==> config.mk <==
export PLATFORM = asap7
export DESIGN_NAME = instr_fetch_unit
export DESIGN_NICKNAME = d
export VERILOG_FILES = /design/src/rtl/cpu_pkg.sv /design/src/rtl/if_id_skid.sv /design/src/rtl/instr_fetch_unit.sv
export SDC_FILE = /design/constraint.sdc
export NUM_CORES = 1
export LEC_CHECK = 0
export CAP_MARGIN = 20
export CORE_UTILIZATION = 60
export CORNER = BC
export DETAILED_ROUTE_END_ITERATION = 6
export DONT_BUFFER_PORTS = 1
export GPL_TIMING_DRIVEN = 0
export PLACE_DENSITY = 0.74
export SLEW_MARGIN = 20
export SYNTH_ARGS = -nofsm -noshare
export SYNTH_HDL_FRONTEND = slang
export SYNTH_HIERARCHICAL = 1
export SYNTH_MINIMUM_KEEP_SIZE = 0
export SYNTH_SLANG_ARGS = --single-unit
==> constraint.sdc <==
# times in ps, capacitances in fF
create_clock -name clk -period 356 [get_ports clk]
set_clock_uncertainty 10 [all_clocks]
set_input_delay 0 -clock clk [delete_from_list [all_inputs] [get_ports clk]]
set_output_delay 0 -clock clk [all_outputs]
set_load 5 [all_outputs]
==> src/rtl/cpu_pkg.sv <==
// Shared CPU definitions: opcode field placement, reset fetch address and
// the fetch-stage state encoding. The decoder takes its opcode constants from here too.
package cpu_pkg;

   localparam int          OPCODE_W   = 5;
   localparam int          OPCODE_MSB = 15;
   localparam int          OPCODE_LSB = 11;
   localparam logic [15:0] RESET_PC   = 16'h0000;

   typedef enum logic [1:0] {
      S_IDLE = 2'd0,
      S_REQ  = 2'd1,
      S_WAIT = 2'd2,
      S_HOLD = 2'd3
   } fetch_state_e;

endpackage

==> src/rtl/if_id_skid.sv <==
// Pipeline register with one skid entry. A word that arrives while the output is
// stalled is parked in the skid. It moves to the output once the consumer takes the current word.
module if_id_skid #(
   parameter int DATA_W = 48
) (
   input  logic              clk,
   input  logic              rst_n,
   input  logic              flush_i,
   input  logic              in_valid_i,
   output logic              in_ready_o,
   input  logic [DATA_W-1:0] in_data_i,
   output logic              out_valid_o,
   input  logic              out_ready_i,
   output logic [DATA_W-1:0] out_data_o
);

   logic              out_valid_q, out_valid_d;
   logic              skid_valid_q, skid_valid_d;
   logic [DATA_W-1:0] out_data_q, out_data_d;
   logic [DATA_W-1:0] skid_data_q, skid_data_d;
   logic              out_free;

   assign out_free    = !out_valid_q || out_ready_i;
   assign in_ready_o  = !skid_valid_q;
   assign out_valid_o = out_valid_q;
   assign out_data_o  = out_data_q;

   always_comb begin
      out_valid_d  = out_valid_q;
      out_data_d   = out_data_q;
      skid_valid_d = skid_valid_q;
      skid_data_d  = skid_data_q;
      if (out_free) begin
         if (skid_valid_q) begin
            out_valid_d  = 1'b1;
            out_data_d   = skid_data_q;
            skid_valid_d = 1'b0;
         end else if (in_valid_i) begin
            out_valid_d = 1'b1;
            out_data_d  = in_data_i;
         end else begin
            out_valid_d = 1'b0;
         end
      end else if (in_valid_i && !skid_valid_q) begin
         skid_valid_d = 1'b1;
         skid_data_d  = in_data_i;
      end
      // A flush drops both entries; the data fields keep their last contents.
      if (flush_i) begin
         out_valid_d  = 1'b0;
         skid_valid_d = 1'b0;
      end
   end

   always_ff @(posedge clk or negedge rst_n) begin
      if (!rst_n) begin
         out_valid_q  <= 1'b0;
         skid_valid_q <= 1'b0;
         out_data_q   <= '0;
      end else begin
         out_valid_q  <= out_valid_d;
         skid_valid_q <= skid_valid_d;
         out_data_q   <= out_data_d;
      end
   end

   always_ff @(posedge clk) begin
      skid_data_q <= skid_data_d;
   end

endmodule

==> src/rtl/instr_fetch_unit.sv <==
// Fetch stage: holds the PC and keeps one instruction-memory request in flight.
// Each returned instruction goes to decode through the IF/ID skid register, together with its PC and PC+1.
module instr_fetch_unit
   import cpu_pkg::*;
#(
   parameter int              PC_W     = 16,
   parameter int              INSTR_W  = 16,
   parameter logic [PC_W-1:0] RESET_PC = PC_W'(cpu_pkg::RESET_PC)
) (
   input  logic                clk,
   input  logic                rst_n,
   output logic                imem_req,
   output logic [PC_W-1:0]     imem_addr,
   input  logic                imem_gnt,
   input  logic                imem_rvalid,
   input  logic [INSTR_W-1:0]  imem_rdata,
   input  logic                redirect_valid,
   input  logic [PC_W-1:0]     redirect_pc,
   input  logic                id_ready,
   output logic                if_id_valid,
   output logic [INSTR_W-1:0]  if_id_instr,
   output logic [OPCODE_W-1:0] if_id_opcode,
   output logic [PC_W-1:0]     if_id_pc,
   output logic [PC_W-1:0]     if_id_pc_plus1
);

   localparam int PKT_W = INSTR_W + 2 * PC_W;

   fetch_state_e     state_q, state_d;
   logic [PC_W-1:0]  pc_q, pc_d;
   logic [PC_W-1:0]  fetch_pc_q, fetch_pc_d;
   logic [PC_W-1:0]  fetch_pc_inc;
   logic             drop_q, drop_d;
   logic             push, flush, slot_free, skid_in_ready;
   logic [PKT_W-1:0] push_data, out_data;

   assign fetch_pc_inc = fetch_pc_q + PC_W'(1);
   assign slot_free    = !if_id_valid || id_ready;
   assign push_data    = {imem_rdata, fetch_pc_q, fetch_pc_inc};
   assign imem_req     = (state_q == S_REQ);
   assign imem_addr    = pc_q;

   always_comb begin
      state_d    = state_q;
      pc_d       = pc_q;
      fetch_pc_d = fetch_pc_q;
      drop_d     = drop_q;
      push       = 1'b0;
      flush      = 1'b0;
      case (state_q)
         S_IDLE: state_d = S_REQ;
         S_REQ: begin
            if (imem_gnt) begin
               state_d    = S_WAIT;
               fetch_pc_d = pc_q;
            end
         end
         S_WAIT: begin
            if (imem_rvalid) begin
               if (drop_q) begin
                  drop_d  = 1'b0;
                  state_d = S_REQ;
               end else if (skid_in_ready) begin
                  push    = 1'b1;
                  pc_d    = fetch_pc_inc;
                  state_d = slot_free ? S_REQ : S_HOLD;
               end
            end
         end
         S_HOLD: begin
            if (id_ready) state_d = S_REQ;
         end
         default: state_d = S_IDLE;
      endcase
      // Redirect overrides everything; a grant or response already under way is marked stale.
      if (redirect_valid) begin
         pc_d  = redirect_pc;
         flush = 1'b1;
         push  = 1'b0;
         case (state_q)
            S_REQ: begin
               if (imem_gnt) begin
                  state_d = S_WAIT;
                  drop_d  = 1'b1;
               end else begin
                  state_d = S_REQ;
               end
            end
            S_WAIT: begin
               if (imem_rvalid) begin
                  state_d = S_REQ;
                  drop_d  = 1'b0;
               end else begin
                  state_d = S_WAIT;
                  drop_d  = 1'b1;
               end
            end
            default: begin
               state_d = S_REQ;
               drop_d  = 1'b0;
            end
         endcase
      end
   end

   always_ff @(posedge clk or negedge rst_n) begin
      if (!rst_n) begin
         state_q <= S_IDLE;
         pc_q    <= RESET_PC;
         drop_q  <= 1'b0;
      end else begin
         state_q <= state_d;
         pc_q    <= pc_d;
         drop_q  <= drop_d;
      end
   end

   always_ff @(posedge clk) begin
      fetch_pc_q <= fetch_pc_d;
   end

   if_id_skid #(
      .DATA_W (PKT_W)
   ) u_if_id (
      .clk         (clk),
      .rst_n       (rst_n),
      .flush_i     (flush),
      .in_valid_i  (push),
      .in_ready_o  (skid_in_ready),
      .in_data_i   (push_data),
      .out_valid_o (if_id_valid),
      .out_ready_i (id_ready),
      .out_data_o  (out_data)
   );

   assign if_id_instr    = out_data[PKT_W-1 -: INSTR_W];
   assign if_id_pc       = out_data[2*PC_W-1 -: PC_W];
   assign if_id_pc_plus1 = out_data[PC_W-1:0];
   assign if_id_opcode   = if_id_instr[INSTR_W-1 -: OPCODE_W];

endmodule

==> results of run 1 <==
[Yosys cell counts (3+ instances only)]
master,count
NOR2x1,101
INVx1,90
DFFASRHQNx1,69
NAND2x1,67
OA21x2,67
DFFHQNx1,64
AO21x1,60
AO21x2,40
BUFx2,24
AO222x2,16
BUFx6f,16
AND2x2,8
OR3x1,8
XNOR2x2,8
BUFx3,7
OR4x1,6
AND3x1,5
OAI21x1,3
[cell families (layout without fill, tap and decap cells)]
kind of cell	after synthesis	after routing	synth area share
xor+xnor	10	10	0.01741
simple gates	199	199	0.1885
compound gates	191	191	0.2155
flops	133	133	0.4820
other cells	2	69	0.0009409
buf+inv	138	431	0.09566
[final timing paths]
| check | startpoint | to | slack, ps |
|---|---|---|---|
| min | imem_rdata[1] | u_if_id/skid_data_q[33] | 5 |
| max | state_q[1] | u_if_id/out_data_o[46] | 38 |
| max reg2reg | state_q[1] | u_if_id/out_data_o[46] | 38 |
| max in group asynchronous | rst_n | imem_addr[6] | 261 |
| min in group asynchronous | rst_n | u_if_id/out_data_o[15] | 13 |
| min reg2reg | imem_addr[6] | fetch_pc_q[6] | 36 |
[report_power, final]
| group | leakage [nW] | internal (mW) | switching (mW) |
|---|---|---|---|
| combinational | 49.5 | 0.544 | 0.627 |
| sequential | 16.6 | 0.842 | 0.147 |
| clock | 5.62 | 0.454 | 0.226 |
[worst reg2reg max path: cells and delay by family (launching register included)]
kind	cells	stage delay, ps
AOI/OAI and AO/OA	2	34
buffers and inverters	7	146
and+or+nand+nor	3	76
DFF	1	38
[per-layer routing]
layer | vias to the layer above | part of all wire | GRT usage
M7 | - | 0 | 0
M6 | 0 | 0 | 0
M5 | 0 | 0.027 | 0.03222
M4 | 69 | 0.11 | 0.04187
M3 | 540 | 0.51 | 0.2469
M2 | 3959 | 0.35 | 0.2599
M1 | 2788 | - | -
[flip-flops by register name, summed over array words and instances (netlist names)]
register              count
fetch_pc_q               16
u_if_id/skid_data_q      48
state_q                   2
u_if_id/skid_valid_q      1
drop_q                    1
u_if_id/out_data_o       48
imem_addr                16
u_if_id/out_valid_o       1
[area by class of cell]
| cell class | count | area [um^2] | area share |
|---|---|---|---|
| sequential | 133 | 44.82 | 0.3627 |
| multi-input combinational | 400 | 39.18 | 0.3170 |
| timing repair buffer | 261 | 19.03 | 0.1540 |
| clock buffer | 29 | 5.774 | 0.04673 |
| buffer | 48 | 4.957 | 0.04012 |
| inverter | 90 | 3.937 | 0.03186 |
| tie | 69 | 3.018 | 0.02442 |
| tap | 90 | 2.624 | 0.02124 |
| clock inverter | 3 | 0.2333 | 0.001888 |
[stage by stage]
| step | cells | setup WS, ps |
|---|---|---|
| 2_1_floorplan | 740 | 90.99 |
| 3_3_place_gp | 830 | 66.43 |
| 3_5_place_dp | 830 | 61.92 |
| 4_1_cts | 1038 | 49.47 |
| 5_1_grt | 1123 | 29.82 |
| 6_report | 1123 | 37.59 |
==> metrics.md, run 1 <==
| Metric | Value |
|---|---|
| Status | `finished clean` |
| Leak pwr | `71.72 nW` |
| Synth area leader | `DFFASRHQNx1` |
| H-tree levels | `4` |
| M3 WL | `between 1000 and 1500 um` |
| Main synth FF type | `DFFASRHQNx1` |
| Post-CTS resize count | `0` |
| Yosys cell types | `28` |
| Clock transition at path regs | `11 ps` |
| # diodes | `0` |
| Commonest non-fill, non-tap cell in the layout | `BUFx2` |
| Die Footprint | `208.7 um^2` |
| Slew HR | `0.4627` |
| Worst-Margin Slew | `171.9 ps` |
| R2R depth | `12` |
| Final hold slack | `5.029 ps` |
| Die height | `14.45 um` |
| Detail Placement HPWL | `between 1000 and 1500 um` |
| WL M2 | `around 760 um` |
| Max-cap violations | `0` |
| RSZ-0062 raised after global routing | `false` |
| Synth Instances | `673` |
| Design Area, Final | `between 100 and 150 um^2` |
| Post-route minimum period | `around 320 ps` |
| Synth Register Bits | `133` |
| Slowest cell on crit path | `DFFASRHQNx1` |
| Critical path depth in cells | `12` |
| 1st-iter DRT viols | `85` |
| Placed Area | `98.53 um^2` |
| Number of setup buffers added after CTS | `0` |
| Initial DRT Pass Iterations | `4` |
| Class of the worst hold path | `input port to flip-flop` |
| Mean Syn Cell Area | `0.1382 um^2` |
| Mean routed wirelength per cell | `1.952 um` |
| CP required | `392 ps` |
| Routed Antenna Nets | `0` |
| Max stage delay on crit path | `38 ps` |
| Synthesized cell area | `92.98 um^2` |
| Yosys top cell area share | `0.2813` |
| CP cell instances | `BUFx2, INVx1, AND4x1, AND3x1, BUFx2, INVx1, AO21x1, BUFx3, BUFx2, NAND2x1, OA21x2, BUFx2` |
| Core Rows | `45` |
| Area contributors post-synth | `DFFASRHQNx1 28%, DFFHQNx1 20%, NOR2x1 9.5%` |
| Hold_buf cts | `176` |
| Most frequent cells in the layout | `286 x BUFx2, 101 x NOR2x1, 90 x INVx1` |
| First-pass GRT wire length | `3190 um` |
| CP bufs+invs | `7` |
| Clk root buf | `BUFx4` |
| Pin count of the biggest net entering global routing | `51` |
| Total track usage | `0.1189` |
| Crit share post-route | `0.8944` |
| Vias per cell | `~6.6` |
| P&R area growth vs syn | `32.90%` |
| Setup_tns | `0 ps` |
| WS Path Type | `flip-flop to flip-flop` |
| DRT Wirelength | `2192 um` |
| Fmax | `between 3 and 4 GHz` |
| Max FO, Critical Path | `11` |
| Total core area | `150.9 um^2` |
| CTS tree | `built` |
| Final hold viol count | `0` |
| Crit path top cell by count | `BUFx2` |
| Placer Congestion | `0.5505` |
| IO Count | `109` |
| Family with the most delay on the worst path | `buffers and inverters` |
| CTS sink cnt | `~130` |
| # setup viols final | `0` |
| Util after Layout | `0.8188` |
| Number of global-route vias before repair | `6,562` |
| Initial Util | `0.6161` |
| Hold path cells | `7` |
| Kind of end point of the critical path | `flip-flop` |
| GR Overflow Total | `0` |
| Pwr per Cell Area | `between 20,000 and 25,000 nW/um^2` |
| DR vias | `7,356` |
| Ys Warns | `33` |
| Layout Nets | `1,058` |
| PortBufs | `0` |
| M4 Wirelength | `242 um` |
| TritonCTS Buffers | `17` |
| Async S/R FF share, synth | `0.5188` |
| Maximum vdd ir drop | `6.092 mV` |
| CTS max path bufs | `2` |
| # fillers | `612` |
| Worst Path Arrival | `355 ps` |
| Die width | `14.45 um` |
| Sequential element share of the synthesized area | `0.4820` |
| Slew Limit Fails | `0` |
| DRC errors left | `0` |
| Skew-Pair Late Insertion Delay | `61 ps` |
| CP startpoint kind | `flip-flop` |
| Total power draw | `2.840 mW` |
| Share of layout cells above drive strength 1 | `0.4705` |
(Power assumes the default switching activity.)
==> run 2, diff against run 1 <==
- PLACE_DENSITY: 0.74 -> 0.76
- clock period: 356 -> 310 ps (I/O delays scaled with it)
==> metrics.md, run 2 (synthesis gave the netlist of run 1 again) <==
| Metric | Value |
|---|---|
| Status | `finished clean (unchanged)` |
| Clk root buf | `BUFx4 (unchanged)` |
| Routed Antenna Nets | `0 (unchanged)` |
| IO Count | `109 (unchanged)` |
| 1st-iter DRT viols | `111 (was 85)` |
| Leak pwr | `70.81 nW (was 71.72 nW)` |
| CTS sink cnt | `133 (unchanged)` |
| Post-route minimum period | `299.6 ps (was 318.4 ps)` |
| Class of the worst hold path | `input port to flip-flop (unchanged)` |
| DR vias | `7,422 (was 7,356)` |
| TritonCTS Buffers | `17 (unchanged)` |
| Dpl cells | `830 (unchanged)` |
| Core Rows | `45 (unchanged)` |
| Detail Placement HPWL | `1333 um (was 1329 um)` |
| # fillers | `636 (was 612)` |
| H-tree levels | `4 (unchanged)` |
| Total power draw | `3.225 mW (was 2.840 mW)` |
| DRC errors left | `0 (unchanged)` |
| M3 WL | `1116 um (was 1126 um)` |
| WL M2 | `751 um (was 761 um)` |
| Pin count of the biggest net entering global routing | `70 (was 51)` |
| Slew Limit Fails | `0 (unchanged)` |
| Worst Path Arrival | `336 ps (was 355 ps)` |
| Clock transition at path regs | `11 ps (about the same)` |
| WS Path Type | `flip-flop to flip-flop (unchanged)` |
| RSZ-0062 raised after global routing | `false (unchanged)` |
| Worst-Margin Slew | `66.84 ps (was 171.9 ps)` |
| Pwr per Cell Area | `26,180 nW/um^2 (was 22,980 nW/um^2)` |
| Layout Nets | `1,045 (was 1,058)` |
| CTS tree | `built (unchanged)` |
| PortBufs | `0 (unchanged)` |
| Share of layout cells above drive strength 1 | `0.4647 (was 0.4705)` |
| First-pass GRT wire length | `3199 um (was 3190 um)` |
| P&R area growth vs syn | `32.48% (was 32.90%)` |
| Placer Congestion | `0.5793 (was 0.5505)` |
| Setup slack after layout | `10.42 ps (was 37.59 ps)` |
| # setup viols final | `0 (unchanged)` |
| Vias per cell | `6.686 (was 6.550)` |
| Initial Util | `0.6161 (unchanged)` |
| Max FO, Critical Path | `11 (unchanged)` |
| Final hold viol count | `0 (unchanged)` |
| Number of global-route vias before repair | `6,605 (was 6,562)` |
| Max-cap violations | `0 (unchanged)` |
| Kind of end point of the critical path | `flip-flop (unchanged)` |
| Crit share post-route | `0.9664 (was 0.8944)` |
| CP required | `346 ps (was 392 ps)` |
| Mean routed wirelength per cell | `1.950 um (was 1.952 um)` |
| # diodes | `0 (unchanged)` |
| Total core area | `150.9 um^2 (unchanged)` |
| GR Overflow Total | `0 (unchanged)` |
| CTS max path bufs | `2 (unchanged)` |
| Total track usage | `0.1184 (was 0.1189)` |
| M4 Wirelength | `237 um (was 242 um)` |
| Die Footprint | `208.7 um^2 (unchanged)` |
| Maximum vdd ir drop | `7.576 mV (was 6.092 mV)` |
| Die width | `14.45 um (unchanged)` |
| Die height | `14.45 um (unchanged)` |
| CP startpoint kind | `flip-flop (unchanged)` |
| Most frequent cells in the layout | `269 x BUFx2, 101 x NOR2x1, 90 x INVx1 (was 286 x BUFx2, 101 x NOR2x1, 90 x INVx1)` |
| Setup WS pre-CTS | `14.62 ps (was 61.92 ps)` |
| Skew-Pair Late Insertion Delay | `61 ps (about the same)` |
| Commonest non-fill, non-tap cell in the layout | `BUFx2 (unchanged)` |
| Initial DRT Pass Iterations | `3 (was 4)` |
| Setup_tns | `0 ps (unchanged)` |
| DRT Wirelength | `2164 um (was 2192 um)` |
| Number of setup buffers added after CTS | `0 (unchanged)` |
| Slew HR | `0.7911 (was 0.4627)` |
| Final Non-Filler Cells | `1,110 (was 1,123)` |
| Fmax | `3.338 GHz (was 3.141 GHz)` |
## run 2: cell types whose count changed in the layout (fill, tap and decap cells not counted)
cell / delta
BUFx3: +1
BUFx16f: +2
BUFx8: -3
AND3x1: -1
BUFx4f: +4
BUFx2: -17
BUFx12: +1
AND3x2: +1
INVx3: -1
## run 2: area by class of cell
| cell class | count | area, um^2 | area share |
|---|---|---|---|
| Multi-Input combinational cell | 400 | 39.19 | 0.3182 |
| Tie cell | 69 | 3.018 | 0.02450 |
| Clock inverter | 2 | 0.1604 | 0.001302 |
| Tap cell | 90 | 2.624 | 0.02131 |
| Buffer | 48 | 4.972 | 0.04036 |
| Inverter | 90 | 3.937 | 0.03196 |
| Clock buffer | 30 | 5.876 | 0.04770 |
| Sequential cell | 133 | 44.82 | 0.3639 |
| Timing Repair Buffer | 248 | 18.57 | 0.1508 |
## run 2: report_power, final
| group | internal [mW] | leakage [nW] | switching (mW) |
|---|---|---|---|
| Sequential | 0.966 | 16.6 | 0.168 |
| Combinational | 0.594 | 48.6 | 0.712 |
| Clock | 0.525 | 5.65 | 0.260 |
| Total | 2.08 | 70.8 | 1.14 |
## run 2: metal layers
metal,part of all wire,vias to the layer above,track usage
M3,0.52,531,0.2472
M6,0,0,0
M7,0,-,0
M2,0.35,4060,0.2637
M5,0.027,0,0.03183
M4,0.11,70,0.03527
M1,-,2761,-
## run 2: repair_timing
| action | in CTS | in global routing |
|---|---|---|
| resized for setup | 0 | 2 |
| hold buffers | 176 | 70 |
| endpoints found under the setup margin | 0 | 35 |
| endpoints found under the hold margin | 198 | 83 |
## run 2: critical path, stage by stage (launching register included)
cell and delay (ps):
DFFASRHQNx1 39, BUFx2 24, INVx1 17, AND4x1 27, AND3x2 31, BUFx3 24
INVx1 11, AO21x1 16, BUFx3 18, BUFx6f 20, NAND2x1 10, OA21x2 17
BUFx2 12
## run 2: worst paths after layout
| check | start | to | slack (ps) | cells past startpoint |
|---|---|---|---|---|
| setup / recovery | state_q[1] | u_if_id/out_data_o[47] | 10 | 12 |
| hold / removal | imem_rdata[1] | u_if_id/skid_data_q[33] | 4 | 7 |
| setup reg to reg | state_q[1] | u_if_id/out_data_o[47] | 10 | 12 |
| hold reg to reg | imem_addr[15] | fetch_pc_q[15] | 37 | 2 |
| max in group asynchronous | rst_n | imem_addr[15] | 217 | 9 |
| min in group asynchronous | rst_n | imem_addr[6] | 9 | 8 |
## run 2: through the flow
stage | instance area [um^2] | util | hold slack, ps
after CTS | 117.4 | 0.7780 | -40.97
after detailed placement | 98.53 | 0.6529 | -25.67
after floorplan | 95.91 | - | -26.90
after global placement | 98.53 | 0.6529 | -25.61
after global routing | 123.2 | 0.8162 | 1.902
final | 123.2 | 0.8162 | 3.992
==> run 3, diff against run 2 <==
- CELL_PAD_IN_SITES_DETAIL_PLACEMENT: not set -> 0
- CELL_PAD_IN_SITES_GLOBAL_PLACEMENT: not set -> 1
- CORE_UTILIZATION: 60 -> 50
- PLACE_DENSITY: 0.76 -> 0.79
==> metrics.md, run 3 (synthesis gave the netlist of run 1 again) <==
| Metric | Value |
|---|---|
| Total power draw | `3.141 mW (was 3.225 mW)` |
| DRT Wirelength | `2088 um (was 2164 um)` |
| Die width | `15.64 um (was 14.45 um)` |
| Slew Limit Fails | `0 (unchanged)` |
| Worst-Margin Slew | `212.0 ps (was 66.84 ps)` |
| Mean routed wirelength per cell | `1.868 um (was 1.950 um)` |
| Family with the most delay on the worst path | `buffers and inverters (unchanged)` |
| Layout Nets | `1,043 (was 1,045)` |
| Setup slack after layout | `9.557 ps (was 10.42 ps)` |
| Die height | `15.64 um (was 14.45 um)` |
| Die Footprint | `244.5 um^2 (was 208.7 um^2)` |
| Final hold viol count | `0 (unchanged)` |
| Skew-Pair Late Insertion Delay | `62 ps (was 61 ps)` |
| CTS sink cnt | `133 (unchanged)` |
| Pwr per Cell Area | `25,700 nW/um^2 (was 26,180 nW/um^2)` |
| Fmax | `3.328 GHz (was 3.338 GHz)` |
| M3 WL | `1041 um (was 1116 um)` |
| Vias per cell | `6.354 (was 6.686)` |
| Number of setup buffers added after CTS | `0 (unchanged)` |
| Core Rows | `50 (was 45)` |
| # setup viols final | `0 (unchanged)` |
| Initial Util | `0.5061 (was 0.6161)` |
| Maximum vdd ir drop | `5.828 mV (was 7.576 mV)` |
| WL M2 | `800 um (was 751 um)` |
| Detail Placement HPWL | `1376 um (was 1333 um)` |
| CP cell instances | `BUFx2, INVx1, AND4x1, AND3x1, BUFx3, INVx1, AO21x1, BUFx3, BUFx6f, NAND2x1, OA21x2, BUFx2 (was BUFx2, INVx1, AND4x1, AND3x2, BUFx3, INVx1, AO21x1, BUFx3, BUFx6f, NAND2x1, OA21x2, BUFx2)` |
| CP bufs+invs | `7 (unchanged)` |
| PortBufs | `0 (unchanged)` |
| WS Path Type | `flip-flop to flip-flop (unchanged)` |
| Share of layout cells above drive strength 1 | `0.4627 (was 0.4647)` |
| Slowest cell on crit path | `DFFASRHQNx1 (unchanged)` |
| P&R area growth vs syn | `31.46% (was 32.48%)` |
| Pin count of the biggest net entering global routing | `62 (was 70)` |
| Number of global-route vias before repair | `6,612 (was 6,605)` |
| Commonest non-fill, non-tap cell in the layout | `BUFx2 (unchanged)` |
| Setup WS pre-CTS | `15.58 ps (was 14.62 ps)` |
| CP startpoint kind | `flip-flop (unchanged)` |
| Reg2reg start | `state_q[1] (unchanged)` |
| # diodes | `0 (unchanged)` |
| GR Overflow Total | `0 (unchanged)` |
| Clk root buf | `BUFx4 (unchanged)` |
| Critical path origin | `state_q[1] (unchanged)` |
| Setup_tns | `0 ps (unchanged)` |
| HP Start | `imem_rdata[3] (was imem_rdata[1])` |
| Max stage delay on crit path | `38 ps (was 39 ps)` |
| Total core area | `183.7 um^2 (was 150.9 um^2)` |
| Placer Congestion | `0.5686 (was 0.5793)` |
| Initial DRT Pass Iterations | `4 (was 3)` |
| CP required | `347 ps (was 346 ps)` |
| H-tree levels | `4 (unchanged)` |
| First-pass GRT wire length | `3190 um (was 3199 um)` |
| CTS max path bufs | `2 (unchanged)` |
| Most frequent cells in the layout | `275 x BUFx2, 101 x NOR2x1, 90 x INVx1 (was 269 x BUFx2, 101 x NOR2x1, 90 x INVx1)` |
| Slew HR | `0.3376 (was 0.7911)` |
| Max FO, Critical Path | `11 (unchanged)` |
| Util after Layout | `0.6653 (was 0.8162)` |
| Routed Antenna Nets | `0 (unchanged)` |
| Leak pwr | `69.47 nW (was 70.81 nW)` |
| DRC errors left | `0 (unchanged)` |
| Total track usage | `0.1021 (was 0.1184)` |
| M4 Wirelength | `179 um (was 237 um)` |
| Class of the worst hold path | `input port to flip-flop (unchanged)` |
| Crit share post-route | `0.9692 (was 0.9664)` |
| 1st-iter DRT viols | `145 (was 111)` |
| IO Count | `109 (unchanged)` |
| Post-route minimum period | `300.4 ps (was 299.6 ps)` |
| Worst Path Arrival | `337 ps (was 336 ps)` |
| Kind of end point of the critical path | `flip-flop (unchanged)` |
| Clock transition at path regs | `11 ps (about the same)` |
| RSZ-0062 raised after global routing | `false (unchanged)` |
| DR vias | `7,104 (was 7,422)` |
| TritonCTS Buffers | `17 (unchanged)` |
| Status | `finished clean (unchanged)` |
| CTS tree | `built (unchanged)` |
| Max-cap violations | `0 (unchanged)` |
run 3: cell count changes in the layout (fill, tap and decap cells not counted):
cell     change
BUFx2        +6
BUFx12       -3
BUFx16f      -2
BUFx4f       -2
AND3x1       +1
AND3x2       -1
INVx4        -1
run 3: worst paths after layout:
check	endpoint	slack, ps	depth (start not counted)
max in group asynchronous	imem_addr[9]	203	7
min in group asynchronous	imem_addr[11]	3	7
hold / removal	u_if_id/skid_data_q[35]	2	7
hold reg to reg	fetch_pc_q[1]	36	2
setup / recovery	u_if_id/out_data_o[47]	10	12
setup reg to reg	u_if_id/out_data_o[47]	10	12
run 3: repair_timing:
item / in CTS / in global routing
endpoints found under the setup margin: 0 / 5
hold endpoints to repair: 202 / 38
resized for setup: 0 / 1
hold buffers: 177 / 69
run 3: area by class of cell:
type | count | area, um^2
Buffer | 48 | 4.972
Timing Repair Buffer | 246 | 17.93
Clock buffer | 31 | 5.380
Multi-Input combinational cell | 400 | 39.18
Sequential cell | 133 | 44.82
Clock inverter | 1 | 0.07290
Inverter | 90 | 3.937
Tie cell | 69 | 3.018
Fill cell | 947 | 61.48
Tap cell | 100 | 2.916
run 3: worst register-to-register path, stage by stage, from the launching register on:
cell	delay [ps]
DFFASRHQNx1	38
BUFx2	23
INVx1	16
AND4x1	26
AND3x1	35
BUFx3	28
INVx1	12
AO21x1	16
BUFx3	18
BUFx6f	22
NAND2x1	12
OA21x2	17
BUFx2	13
run 3: routing by layer:
layer | track usage | part of all wire | vias to the layer above
M4 | 0.03429 | 0.086 | 78
M6 | 0 | 0 | 0
M5 | 0.02812 | 0.032 | 0
M2 | 0.2275 | 0.38 | 3870
M1 | - | - | 2757
M3 | 0.2091 | 0.50 | 399
M7 | 0 | 0 | -
run 3: report_power, final:
part / internal (mW) / switching (mW)
clock network: 0.468 / 0.251
logic: 0.590 / 0.700
registers: 0.967 / 0.165
total: 2.03 / 1.12
run 3: through the flow:
stage	instances	hold WS, ps	cell area, um^2
detailed placement	840	-22.01	98.82
finish	1118	2.062	122.2
CTS	1049	-40.91	117.2
floorplan	740	-26.90	95.91
global route	1118	1.590	122.2
global placement	840	-24.33	98.82
